==> src/rtl/branch_tag_allocator_pkg.sv <==
// Shared sizing and bus types for the branch tag allocator.
package branch_tag_allocator_pkg;

   localparam int unsigned N               = 3;
   localparam int unsigned B_MASK_WIDTH    = 4;
   localparam int unsigned NUM_SCALAR_BITS = $clog2(N + 1);

   typedef logic [B_MASK_WIDTH-1:0]        b_mask_t;
   typedef logic [N-1:0][B_MASK_WIDTH-1:0] slot_masks_t;
   typedef logic [NUM_SCALAR_BITS-1:0]     num_scalar_t;

endpackage

==> src/rtl/branch_tag_allocator_if.sv <==
// Dispatch/resolve bundle between the front end and the branch tag allocator.
interface branch_tag_allocator_if;
   import branch_tag_allocator_pkg::*;

   logic [N-1:0] branch_req;
   num_scalar_t  num_dispatched;
   logic         resolve_valid;
   b_mask_t      resolve_tag;
   logic         resolve_mispredict;
   slot_masks_t  branch_tags;
   slot_masks_t  slot_b_mask;
   num_scalar_t  num_dispatch_ok;
   b_mask_t      b_mask_reg;
   b_mask_t      squash_mask;

   modport master (
      output branch_req, num_dispatched, resolve_valid, resolve_tag, resolve_mispredict,
      input  branch_tags, slot_b_mask, num_dispatch_ok, b_mask_reg, squash_mask
   );

   modport slave (
      input  branch_req, num_dispatched, resolve_valid, resolve_tag, resolve_mispredict,
      output branch_tags, slot_b_mask, num_dispatch_ok, b_mask_reg, squash_mask
   );

endinterface

==> src/rtl/branch_tag_allocator_psel.sv <==
// Multi-grant priority selector: grant r is the r-th lowest set bit of req (one-hot), 0 if none left.
module psel_multi #(
   parameter int unsigned WIDTH = 4,
   parameter int unsigned REQS  = 1
) (
   input  logic [WIDTH-1:0]            req,
   output logic [REQS-1:0][WIDTH-1:0]  gnt
);

   logic [WIDTH-1:0] remaining;

   always_comb begin
      remaining = req;
      gnt       = '0;
      for (int r = 0; r < REQS; r++) begin
         gnt[r]    = remaining & (~remaining + WIDTH'(1));
         remaining = remaining & ~gnt[r];
      end
   end

endmodule

==> src/rtl/branch_tag_allocator.sv <==
// Branch checkpoint tag pool: in-order tag allocation per dispatch bundle, free on resolve,
// and younger-tag kill on mispredict via a per-tag dependency matrix.
module branch_tag_allocator
   import branch_tag_allocator_pkg::*;
(
   input  logic                   clock,
   input  logic                   reset,
   branch_tag_allocator_if.slave  bus
);

   b_mask_t     b_mask_q, b_mask_d;
   b_mask_t     dep_q [B_MASK_WIDTH];
   b_mask_t     dep_d [B_MASK_WIDTH];
   b_mask_t     free_mask;
   slot_masks_t grants;
   slot_masks_t tags;
   slot_masks_t sbm;
   num_scalar_t ok;
   b_mask_t     acc;
   b_mask_t     pick;
   logic        stalled;
   int          rank;
   logic        hit;
   logic        mispredict;
   b_mask_t     kill;
   b_mask_t     clear_mask;

   assign free_mask = ~b_mask_q;

   psel_multi #(.WIDTH(B_MASK_WIDTH), .REQS(N)) u_psel (
      .req (free_mask),
      .gnt (grants)
   );

   // Hand the j-th free tag to the j-th branch slot; first branch without a tag caps the bundle.
   always_comb begin
      acc     = b_mask_q;
      rank    = 0;
      stalled = 1'b0;
      ok      = num_scalar_t'(N);
      tags    = '0;
      sbm     = '0;
      pick    = '0;
      for (int i = 0; i < N; i++) begin
         sbm[i] = acc;
         pick   = '0;
         for (int r = 0; r < N; r++) begin
            if (r == rank) pick = grants[r];
         end
         if (bus.branch_req[i] && !stalled) begin
            if (pick != '0) begin
               tags[i] = pick;
               acc     = acc | pick;
               rank    = rank + 1;
            end else begin
               stalled = 1'b1;
               ok      = num_scalar_t'(i);
            end
         end
      end
   end

   assign hit        = bus.resolve_valid && ((bus.resolve_tag & b_mask_q) != '0);
   assign mispredict = hit && bus.resolve_mispredict;

   // A live tag dies with the mispredicted branch if it was allocated while that branch was in flight.
   always_comb begin
      kill = '0;
      for (int t = 0; t < B_MASK_WIDTH; t++) begin
         kill[t] = bus.resolve_tag[t] || (b_mask_q[t] && ((dep_q[t] & bus.resolve_tag) != '0));
      end
   end

   assign clear_mask = !hit ? '0 : (bus.resolve_mispredict ? kill : bus.resolve_tag);

   always_comb begin
      b_mask_d = b_mask_q & ~clear_mask;
      for (int t = 0; t < B_MASK_WIDTH; t++) begin
         dep_d[t] = (mispredict && kill[t]) ? '0 : (dep_q[t] & ~clear_mask);
      end
      if (!mispredict) begin
         for (int i = 0; i < N; i++) begin
            if ((num_scalar_t'(i) < bus.num_dispatched) && (tags[i] != '0)) begin
               b_mask_d = b_mask_d | tags[i];
               for (int t = 0; t < B_MASK_WIDTH; t++) begin
                  if (tags[i][t]) dep_d[t] = sbm[i] & ~clear_mask;
               end
            end
         end
      end
   end

   always_ff @(posedge clock) begin
      if (!reset) begin
         b_mask_q <= '0;
         for (int t = 0; t < B_MASK_WIDTH; t++) dep_q[t] <= '0;
      end else begin
         b_mask_q <= b_mask_d;
         for (int t = 0; t < B_MASK_WIDTH; t++) dep_q[t] <= dep_d[t];
      end
   end

   assign bus.branch_tags     = tags;
   assign bus.slot_b_mask     = sbm;
   assign bus.num_dispatch_ok = ok;
   assign bus.b_mask_reg      = b_mask_q;
   assign bus.squash_mask     = mispredict ? kill : '0;

   a_dispatch_within_ok: assert property (@(posedge clock) disable iff (!reset)
      (mispredict || (bus.num_dispatched <= ok)));

endmodule
==> src/flat_wrapper.sv <==
// flat-port wrapper written by rule: the top's interface ports become plain ports
module branch_tag_allocator_flat import branch_tag_allocator_pkg::*;
  (clock, reset, bus_branch_req, bus_num_dispatched, bus_resolve_valid, bus_resolve_tag, bus_resolve_mispredict, bus_branch_tags, bus_slot_b_mask, bus_num_dispatch_ok, bus_b_mask_reg, bus_squash_mask);
  branch_tag_allocator_if bus_i ();
  input  logic clock;
  input  logic reset;
  input wire logic [$bits(bus_i.branch_req)-1:0] bus_branch_req;
  input wire logic [$bits(bus_i.num_dispatched)-1:0] bus_num_dispatched;
  input wire logic [$bits(bus_i.resolve_valid)-1:0] bus_resolve_valid;
  input wire logic [$bits(bus_i.resolve_tag)-1:0] bus_resolve_tag;
  input wire logic [$bits(bus_i.resolve_mispredict)-1:0] bus_resolve_mispredict;
  output wire logic [$bits(bus_i.branch_tags)-1:0] bus_branch_tags;
  output wire logic [$bits(bus_i.slot_b_mask)-1:0] bus_slot_b_mask;
  output wire logic [$bits(bus_i.num_dispatch_ok)-1:0] bus_num_dispatch_ok;
  output wire logic [$bits(bus_i.b_mask_reg)-1:0] bus_b_mask_reg;
  output wire logic [$bits(bus_i.squash_mask)-1:0] bus_squash_mask;
  assign bus_i.branch_req = bus_branch_req;
  assign bus_i.num_dispatched = bus_num_dispatched;
  assign bus_i.resolve_valid = bus_resolve_valid;
  assign bus_i.resolve_tag = bus_resolve_tag;
  assign bus_i.resolve_mispredict = bus_resolve_mispredict;
  assign bus_branch_tags = bus_i.branch_tags;
  assign bus_slot_b_mask = bus_i.slot_b_mask;
  assign bus_num_dispatch_ok = bus_i.num_dispatch_ok;
  assign bus_b_mask_reg = bus_i.b_mask_reg;
  assign bus_squash_mask = bus_i.squash_mask;
  branch_tag_allocator u_core (.clock(clock), .reset(reset), .bus(bus_i));
endmodule
==> config.mk <==
export PLATFORM = ihp-sg13g2
export DESIGN_NAME = branch_tag_allocator_flat
export DESIGN_NICKNAME = d
export VERILOG_FILES = /design/src/rtl/branch_tag_allocator_pkg.sv /design/src/rtl/branch_tag_allocator_if.sv /design/src/rtl/branch_tag_allocator_psel.sv /design/src/rtl/branch_tag_allocator.sv /design/src/flat_wrapper.sv
export SDC_FILE = /design/constraint.sdc
export NUM_CORES = 1
export LEC_CHECK = 0
export BUFFER_PORTS_ARGS = -buffer_cell sg13g2_buf_2
export CAP_MARGIN = 5
export CELL_PAD_IN_SITES_DETAIL_PLACEMENT = 1
export CELL_PAD_IN_SITES_GLOBAL_PLACEMENT = 1
export CORE_MARGIN = 25
export CORE_UTILIZATION = 43
export DETAILED_ROUTE_END_ITERATION = 10
export PLACE_DENSITY = 0.94
export SLEW_MARGIN = 30
export SYNTH_ARGS = -nofsm -noshare
export SYNTH_HDL_FRONTEND = slang
export SYNTH_SLANG_ARGS = --single-unit
==> constraint.sdc <==
create_clock -name clock -period 2.3 [get_ports clock]
set_clock_uncertainty 0.05 [all_clocks]
set_input_delay 0.345 -clock clock [delete_from_list [all_inputs] [get_ports clock]]
set_output_delay 0.345 -clock clock [all_outputs]
set_load 0.02 [all_outputs]
* Word level (Yosys, flattened, before mapping)
Memories as Yosys holds them, arrays and structs flattened.
Cells that the tools add are included.
** Word-level totals
- Memory bits (writable) :: 16
- Output and inout bits :: 34
- Register bits after elaboration :: 4
- Memories kept :: 1
- Logic and storage cells :: 145
- Input bits :: 13
** Operators by class
- Mux-type cells :: 65
- Eq/ne operators :: 4
- Bitwise gates (word level) :: 33
- Add/sub/neg operators :: 4
- Magnitude comparators :: 3
- Reduce and logical (&&, ||, !) cells :: 34
** Memories
- u_core.dep_q :: depth 4, bits a word 4, rd ports 4, clocked after Yosys merged registers in 0, write ports 4, RTL line branch_tag_allocator.sv:12 : b_mask_t dep_q [B_MASK_WIDTH];
** Operators by type and width (count)
- $mux 4 :: 45
- $mux 32 :: 3
- $and 4x4->4 :: 17
- $eq 2x32->1 const A :: 2
- $eq 3x32->1 const A :: 2
- $logic_not 32->1 :: 2
- $mux 16 :: 4
- $reduce_bool 4->1 :: 11
- $add 32x2->32 const B :: 1
- $not 4->4 :: 7
- $or 4x4->4 :: 5
- $logic_and 1x1->1 :: 15
- $add 4x1->4 const B :: 3
- $mux 2 :: 6
- $mux 1 :: 7
- $logic_or 1x1->1 :: 4
- $lt 1x2->1 const A :: 2
- $or 1x1->1 :: 4
- $logic_not 1->1 :: 2
- $lt 2x2->1 const A :: 1

* Depth between registers and ports, before layout
Gate-level depths: netlist (run 1).
- Depth in word-level cells :: 30
- Mapped depth :: 9
- Mapped depth without buffers :: 6

* Modules after synthesis
From an unflattened synthesis (run 1), not the netlist that was laid out.
** Unflattened totals
- Cells, all modules :: 345
- Area total of the unflattened synthesis :: 3898.4 µm²
** By module, submodules not included
- branch_tag_allocator :: cells an instance 322, seq. area each 783.8 µm², area an instance 3678.8 µm², times used 1
- psel_multi :: cells an instance 23, seq. area each 0.0 µm², area an instance 219.5 µm², times used 1

* Worst setup path after synthesis (run 1)
Ideal clock, no wire load.
- Kind :: flip-flop to output port
- Start :: reg u_core.b_mask_q[0] (netlist: u_core.bus.b_mask_reg[0])
- End :: out bus_num_dispatch_ok[0]
- Stages on the path, launching flop included :: 10
- Buffers on the path :: 3
- Slack :: 0.661 ns
- Data arrival time :: 1.244 ns
- Data required time :: 1.905 ns
- Cell sequence :: dfrbpq_1 > buf_8 > and4_1 > buf_1 > o21ai_1 > o21ai_1 > or2_1 > buf_4 > mux2_1 > or2_1
** On the way
- Longest elaborated chain between the ends :: 25
- Elaborated cells between the ends (all ways) :: 48
- Those cells by class :: add/sub: 4; eq/ne: 4; mux: 20; bitwise: 11; reduce/logical: 9
** RTL lines
- start: declaration :: RTL line branch_tag_allocator.sv:11 : b_mask_t b_mask_q, b_mask_d;
- start signal: assignment :: RTL line branch_tag_allocator.sv:98 : b_mask_q <= b_mask_d;
- $not 4->4 (*) :: RTL line branch_tag_allocator.sv:28 : assign free_mask = ~b_mask_q;
- $not 4->4 :: RTL line branch_tag_allocator_psel.sv:16 : gnt[r] = remaining & (~remaining + WIDTH'(1));
- $add 4x1->4 :: RTL line branch_tag_allocator_psel.sv:16
- $and 4x4->4 :: RTL line branch_tag_allocator_psel.sv:16
- $not 4->4 :: RTL line branch_tag_allocator_psel.sv:17 : remaining = remaining & ~gnt[r];
- $and 4x4->4 :: RTL line branch_tag_allocator_psel.sv:17
- $not 4->4 :: RTL line branch_tag_allocator_psel.sv:16
- $add 4x1->4 :: RTL line branch_tag_allocator_psel.sv:16
- [... 7 more ...]
- $reduce_bool 4->1 :: RTL line branch_tag_allocator.sv:51 : if (pick != '0) begin
- $mux 32 :: RTL line branch_tag_allocator.sv:51
- $mux 32 :: RTL line branch_tag_allocator.sv:50 : if (bus.branch_req[i] && !stalled) begin
- $logic_not 32->1 :: RTL line branch_tag_allocator.sv:48 : if (r == rank) pick = grants[r];
- $mux 4 (3 in a row) :: RTL line branch_tag_allocator.sv:48
- $reduce_bool 4->1 :: RTL line branch_tag_allocator.sv:51
- $mux 2 :: RTL line branch_tag_allocator.sv:51
- $mux 2 (*) :: RTL line branch_tag_allocator.sv:50
- end: declaration :: RTL line flat_wrapper.sv:14 : output wire logic [$bits(bus_i.num_dispatch_ok)-1:0] bus_num_dispatch_ok;
Every way passes the cells marked *; elsewhere a longest branch is shown, timed or not.

* Worst setup path in the final report (run 1)
Ends and elaborated chain as after synthesis.

==> impl_metrics.json, run 1 <==
{
  "status": "completed",
  "rsz0062_at_grt": "no",
  "cts_setup_buffers": 0,
  "cp.arrival_ns": 1.69,
  "die_y_microns": 130.5,
  "crit_chain": "buf_1 -> and2_1 -> a221oi_1 -> o21ai_1 -> or2_1 -> mux2_1 -> or2_1 -> buf_2",
  "start_util_pct": 46.30,
  "fin_nets": 311,
  "drt-pass1-iter-count": 4,
  "peakVddDrop_v": 0.001511,
  "cts_buffer_depth": 2,
  "max-slew-margin-rel_pct": 85.88,
  "leakage_nw": 146.4,
  "grt_antenna_before_repair": 0,
  "synthMuxAreaShare_pct": 2.603,
  "grt_overflow_total": 0,
  "ioPinCount": 47,
  "ys_seq_area_share_pct": 28.11,
  "metal3WireLength_microns": 3355,
  "numCtsBuffers": 5,
  "ys_types": 31,
  "antenna_cells": 0,
  "fanout_violations": 0,
  "path_class": "register to primary output",
  "finalCriticalPeriod_ns": 2.088,
  "path_buf_inv": 2,
  "tap_cells": 0,
  "critical_path.max_fanout": 8,
  "crit_slowest_cell": "a221oi_1",
  "setup_violations": 0,
  "htreeDepth": 2,
  "die_w_microns": 130.5,
  "fin_ws_ns": 0.2124,
  "postSynthCellCount": 232,
  "cts_tree": "built",
  "powerDensity_nw_per_um2": 234.5,
  "cap_violations": 0,
  "post-route-period-util_pct": 90.77,
  "dp_slack_ns": 0.3783,
  "port_buffers": 46,
  "drt-initial-drc-count": 123,
  "timing.setup.tns_ns": 0,
  "synth_xor_xnor_area_share_pct": 1.041,
  "end_kind": "primary output",
  "drc": 0,
  "cpMostUsedCell": "or2_1",
  "clock_latency_ns": 0.18,
  "avgRoutedWirePerCell_microns": 27.35,
  "synth_comb_area_leader": "simple AND/OR/NAND/NOR gates",
  "cts_root_buf": "buf_4",
  "hold_violations": 0,
  "die-area_sq_um": 17040,
  "synth_compound_area_share_pct": 22.18,
  "yosys.area_share.simple_pct": 36.57,
  "cts_num_sinks": 16,
  "yosysWarnings": 1,
  "place_congestion": 0.5529,
  "metal2_length_microns": 4536,
  "worst_slew_pin_slew_ns": 0.3541,
  "hold-worst-slack_ns": 0.2466,
  "coreArea_sq_um": 6024,
  "largest_reg_flops": 12,
  "netlist_area_sq_um": 2789,
  "drive_gt1_share_pct": 18.24,
  "hp-class": "register to register",
  "cp.required_ns": 1.90,
  "grt.total_usage_pct": 6.382,
  "grt_max_degree": 9,
  "area_growth_pct": 19.13,
  "dp_hpwl_microns": 6756,
  "syn_avg_cell_area_sq_um": 12.02,
  "grt_pass1_wl_microns": 12630,
  "std_cell_rows": 20,
  "grt_pass1_vias": 1900,
  "max_freq_mhz": 479.0,
  "crit_family": "compound AO/OA/AOI/OAI gates",
  "totalWireLength_microns": 8097,
  "metal4_length_microns": 204,
  "antenna_left": 0,
  "startpoint_type": "register",
  "via_count": 1902,
  "clk_pin_slew_ns": 0.04,
  "hold_buffers": 0,
  "ctsResizeCount": 0,
  "viasPerCell": 6.426,
  "ys_seq_elements": 16,
  "fill_cells": 494,
  "slowest_delay_ns": 0.32,
  "finalMaxSlewViolations": 0
}
-- worst paths after layout --
check / start / slack [ns] / cells after the start / endpoint
worst max register to register: u_core.bus.b_mask_reg[0]$_SDFF_PN0_ / 0.77 / 6 / u_core.dep_q[2][1]$_SDFF_PN0_
worst max-delay path: u_core.bus.b_mask_reg[0]$_SDFF_PN0_ / 0.21 / 8 / bus_num_dispatch_ok[0]
worst min register to register: u_core.dep_q[2][0]$_SDFF_PN0_ / 0.25 / 2 / u_core.dep_q[2][0]$_SDFF_PN0_
worst min-delay path: u_core.dep_q[2][0]$_SDFF_PN0_ / 0.25 / 2 / u_core.dep_q[2][0]$_SDFF_PN0_
-- final cells by class --
| type | instances | area (sq um) | area share, % |
|---|---|---|---|
| Inverter | 15 | 81.65 | 2.458 |
| Tie cell | 16 | 116.1 | 3.495 |
| Clock buffer | 5 | 72.58 | 2.185 |
| Timing Repair Buffer | 61 | 528.0 | 15.89 |
| Sequential cell | 16 | 783.8 | 23.59 |
| Multi-Input combinational cell | 183 | 1740 | 52.38 |
-- logic make-up (layout without fill, tap and decap cells) --
logic type | count (synthesis) | after routing
DFF | 16 | 16
buffers and inverters | 32 | 81
and+or+nand+nor | 115 | 115
xor gates and xnor gates | 2 | 2
AOI/OAI and AO/OA | 62 | 62
muxes | 4 | 4
other | 1 | 16
-- cells in the final DEF, fill, tap and decap left out, drive strengths merged --
master  instances
a21o            6
a21oi          25
a221oi          2
a22oi          10
and2           11
and3            5
and4            3
buf            66
dfrbpq         16
inv            15
mux2            4
nand2          29
nand2b          9
nand3          10
nand4           2
nor2           22
nor2b           6
nor3            7
nor4            3
o21ai          19
or2             5
or3             1
or4             2
tiehi          16
xnor2           1
xor2            1
-- synthesized netlist by cell type --
cell type	instances	area [sq um]
nand2_1	29	210.5
a21oi_1	24	217.7
nor2_1	22	159.7
o21ai_1	19	172.4
dfrbpq_1	16	783.8
inv_1	15	81.65
and2_1	11	99.79
a22oi_1	10	108.5
buf_1	10	72.58
nand3_1	10	90.72
nand2b_1	9	81.65
nor3_1	7	63.50
a21o_1	6	76.20
nor2b_1	6	54.43
and3_1	5	63.50
or2_1	5	45.36
mux2_1	4	72.58
and4_1	3	43.55
buf_2	3	27.22
a221oi_1	2	29.03
buf_4	2	29.03
buf_8	2	47.17
nand4_1	2	21.77
nor4_1	2	21.77
or4_1	2	29.03
a21oi_2	1	14.52
nor4_2	1	21.77
or3_1	1	12.70
tiehi	1	7.258
xnor2_1	1	14.52
xor2_1	1	14.52
-- power by group --
| part | internal (mW) | switching, mW | total [mW] |
|---|---|---|---|
| Sequential | 0.398 | 0.00730 | 0.406 |
| Combinational | 0.0835 | 0.147 | 0.231 |
| Clock | 0.0795 | 0.0633 | 0.143 |
| Total | 0.561 | 0.218 | 0.779 |
-- layer usage --
layer | track usage (%) | share of wire (%) | vias up
Metal5 | 0 | 0 | -
Metal4 | 0 | 2.5 | 0
Metal3 | 9.161 | 41 | 36
Metal2 | 17.30 | 56 | 944
Metal1 | - | - | 922
-- through the flow --
step                instance area [sq um]  utilization [%]  total power [mW]  instances
finish                               3322            55.15            0.7792        296
global route                         3322            55.15            0.8221        296
CTS                                  3322            55.15            0.7855        296
detailed placement                   3250            53.95            0.6395        291
global placement                     3250            53.95            0.6329        291
floorplan                            2898                -            0.5627        247
-- worst min-delay path, stage by stage, from the launching register on --
cell      delay (ns)
dfrbpq_1        0.18
nand2_1         0.03
a21oi_1         0.05
(Power assumes the default switching activity.)
==> run 2, diff against run 1 <==
- ABC_AREA: default -> 1
- CORE_UTILIZATION: 43 -> 40
- PLACE_DENSITY: 0.94 -> 0.89
- clock period: 2.3 -> 2.1 ns (I/O delays scaled with it)
==> run 2 against run 1 <==
Setup slack lost 0.17 ns. Critical path depth grew 8. Sequential power grew 15%. Flip-flop and latch count is the same. First-iteration DRC count grew 110%. Global-route usage grew 1.1 points. Final cell count grew 51%. Critical path type unchanged. Critical endpoint unchanged.
==> impl_metrics.json, run 2 <==
{
  "status": "completed",
  "drt-initial-drc-count": 257,
  "post-route-period-util_pct": 98.03,
  "clk_pin_slew_ns": 0.04,
  "critPathLaunch": "u_core.bus.b_mask_reg[0]$_SDFF_PN0_",
  "fin_nets": 461,
  "setup_violations": 0,
  "max-slew-margin-rel_pct": 87.29,
  "die_y_microns": 143.1,
  "drt-pass1-iter-count": 4,
  "critical_path.max_fanout": 6,
  "cts_root_buf": "buf_4",
  "grt_pass1_wl_microns": 17070,
  "synth_largest_area_cell": "dfrbpq_1",
  "totalWireLength_microns": 11580,
  "final_core_util_pct": 51.60,
  "start_util_pct": 41.28,
  "cp.required_ns": 1.74,
  "cp.arrival_ns": 1.69,
  "clock_latency_ns": 0.19,
  "hold-worst-slack_ns": 0.2717,
  "syn_avg_cell_area_sq_um": 9.828,
  "htreeDepth": 2,
  "antenna_left": 0,
  "viasPerCell": 5.814,
  "grt.total_usage_pct": 7.522,
  "fill_cells": 712,
  "tap_cells": 0,
  "cts_buffer_depth": 2,
  "leakage_nw": 216.5,
  "dp_hpwl_microns": 9228,
  "synth_ff_type": "dfrbpq_1",
  "place_congestion": 0.5311,
  "cap_violations": 0,
  "die-area_sq_um": 20490,
  "ys_seq_area_share_pct": 22.59,
  "max_freq_mhz": 485.8,
  "numCtsBuffers": 5,
  "synth_top_area_share_pct": 22.59,
  "die_w_microns": 143.1,
  "dp_slack_ns": 0.1098,
  "ioPinCount": 47,
  "worstHoldStart": "reset",
  "largest_reg_flops": 12,
  "grt_max_degree": 9,
  "final_cells": 446,
  "avgRoutedWirePerCell_microns": 25.96,
  "hold_buffers": 0,
  "worst_slew_pin_slew_ns": 0.3188,
  "dp.cells": 428,
  "final_cell_mix": "87 x nand2_1, 51 x inv_1, 48 x buf_2, 43 x nor2_1, 30 x buf_1",
  "cts_num_sinks": 16,
  "yosys.cell_count.top_type": "nand2_1",
  "fin_ws_ns": 0.04145,
  "fanout_violations": 0,
  "std_cell_rows": 24,
  "finalMaxSlewViolations": 0,
  "end_kind": "primary output",
  "drive_gt1_share_pct": 21.08,
  "path_class": "register to primary output",
  "total_power_mw": 1.047,
  "grt_antenna_before_repair": 0,
  "ys_types": 26,
  "coreArea_sq_um": 8404,
  "grt_pass1_vias": 2586,
  "drc": 0,
  "finalCriticalPeriod_ns": 2.059,
  "yosysWarnings": 1,
  "timing.rr.start": "u_core.bus.b_mask_reg[0]$_SDFF_PN0_",
  "hold_violations": 0,
  "netlist_area_sq_um": 3469,
  "layout_commonest_cell": "nand2_1",
  "peakVddDrop_v": 0.001928,
  "reg2reg_setup_slack_ns": 0.20,
  "startpoint_type": "register",
  "antenna_cells": 0,
  "port_buffers": 46,
  "postSynthCellCount": 353,
  "synth_area_leaders": "dfrbpq_1 23%, nand2_1 20%, nor2_1 9.6%",
  "hp-class": "input port to register",
  "cts_tree": "built",
  "ys_seq_elements": 16,
  "powerDensity_nw_per_um2": 241.5,
  "postPlaceCellArea_sq_um": 4081,
  "fin_area_sq_um": 4336,
  "grt_overflow_total": 0,
  "yosys-top-cells-count": "95 x nand2_1, 53 x inv_1, 46 x nor2_1, 29 x nand3_1, 25 x a21oi_1",
  "area_growth_pct": 25.00,
  "via_count": 2593,
  "timing.setup.tns_ns": 0
}
## run 2: routing by layer
layer / vias up / wire length [microns] / global-route usage, %
Metal5: - / 0 / 0
Metal2: 1211 / 6319 / 20.03
Metal1: 1298 / - / -
Metal4: 0 / 507 / 0
Metal3: 84 / 4753 / 11.14
## run 2: cells by family after synthesis
family / Yosys count / synth area share, %
AND/OR/NAND/NOR: 227 / 53.56
buffers and inverters: 63 / 10.88
flip-flops: 16 / 22.59
other: 1 / 0.2092
AO/OA/AOI/OAI: 46 / 12.76
## run 2: where the power goes
part	switching, mW	internal [mW]
Combinational	0.273	0.146
Sequential	0.0138	0.453
Clock	0.0749	0.0872
## run 2: cell type report
type	instances	area, sq um	area share, %
Sequential cell	16	791.1	18.24
Timing Repair Buffer	80	682.2	15.73
Tie cell	16	116.1	2.678
Multi-Input combinational cell	273	2361	54.44
Inverter	56	313.9	7.238
Clock buffer	5	72.58	1.674
## run 2: worst paths after layout
kind / end / depth (start not counted)
worst max-delay path: bus_num_dispatch_ok[0] / 16
worst min register to register: u_core.dep_q[1][3]$_SDFF_PN0_ / 4
worst min-delay path: u_core.dep_q[3][0]$_SDFF_PN0_ / 3
worst max register to register: u_core.bus.b_mask_reg[3]$_SDFF_PN0_ / 18
## run 2: timing repair
action | in CTS | in global routing
gates cloned | 0 | 0
setup buffers | 2 | 12
endpoints found under the hold margin | 0 | 0
gates resized for setup | 2 | 22
pin swaps | 0 | 7
endpoints found under the setup margin | 2 | 13
## run 2: critical path, cell delays in order, from the launching register on
cell	delay [ns]
dfrbpq_2	0.21
nand2_2	0.12
nor2b_2	0.11
nand2_2	0.09
nand3_1	0.07
nand2_2	0.07
nor2b_2	0.10
nand2_2	0.08
nand3_1	0.05
buf_4	0.11
buf_2	0.08
nor2_1	0.04
nor2_1	0.08
nand2_2	0.07
nand2_2	0.04
nand3_1	0.07
buf_2	0.11
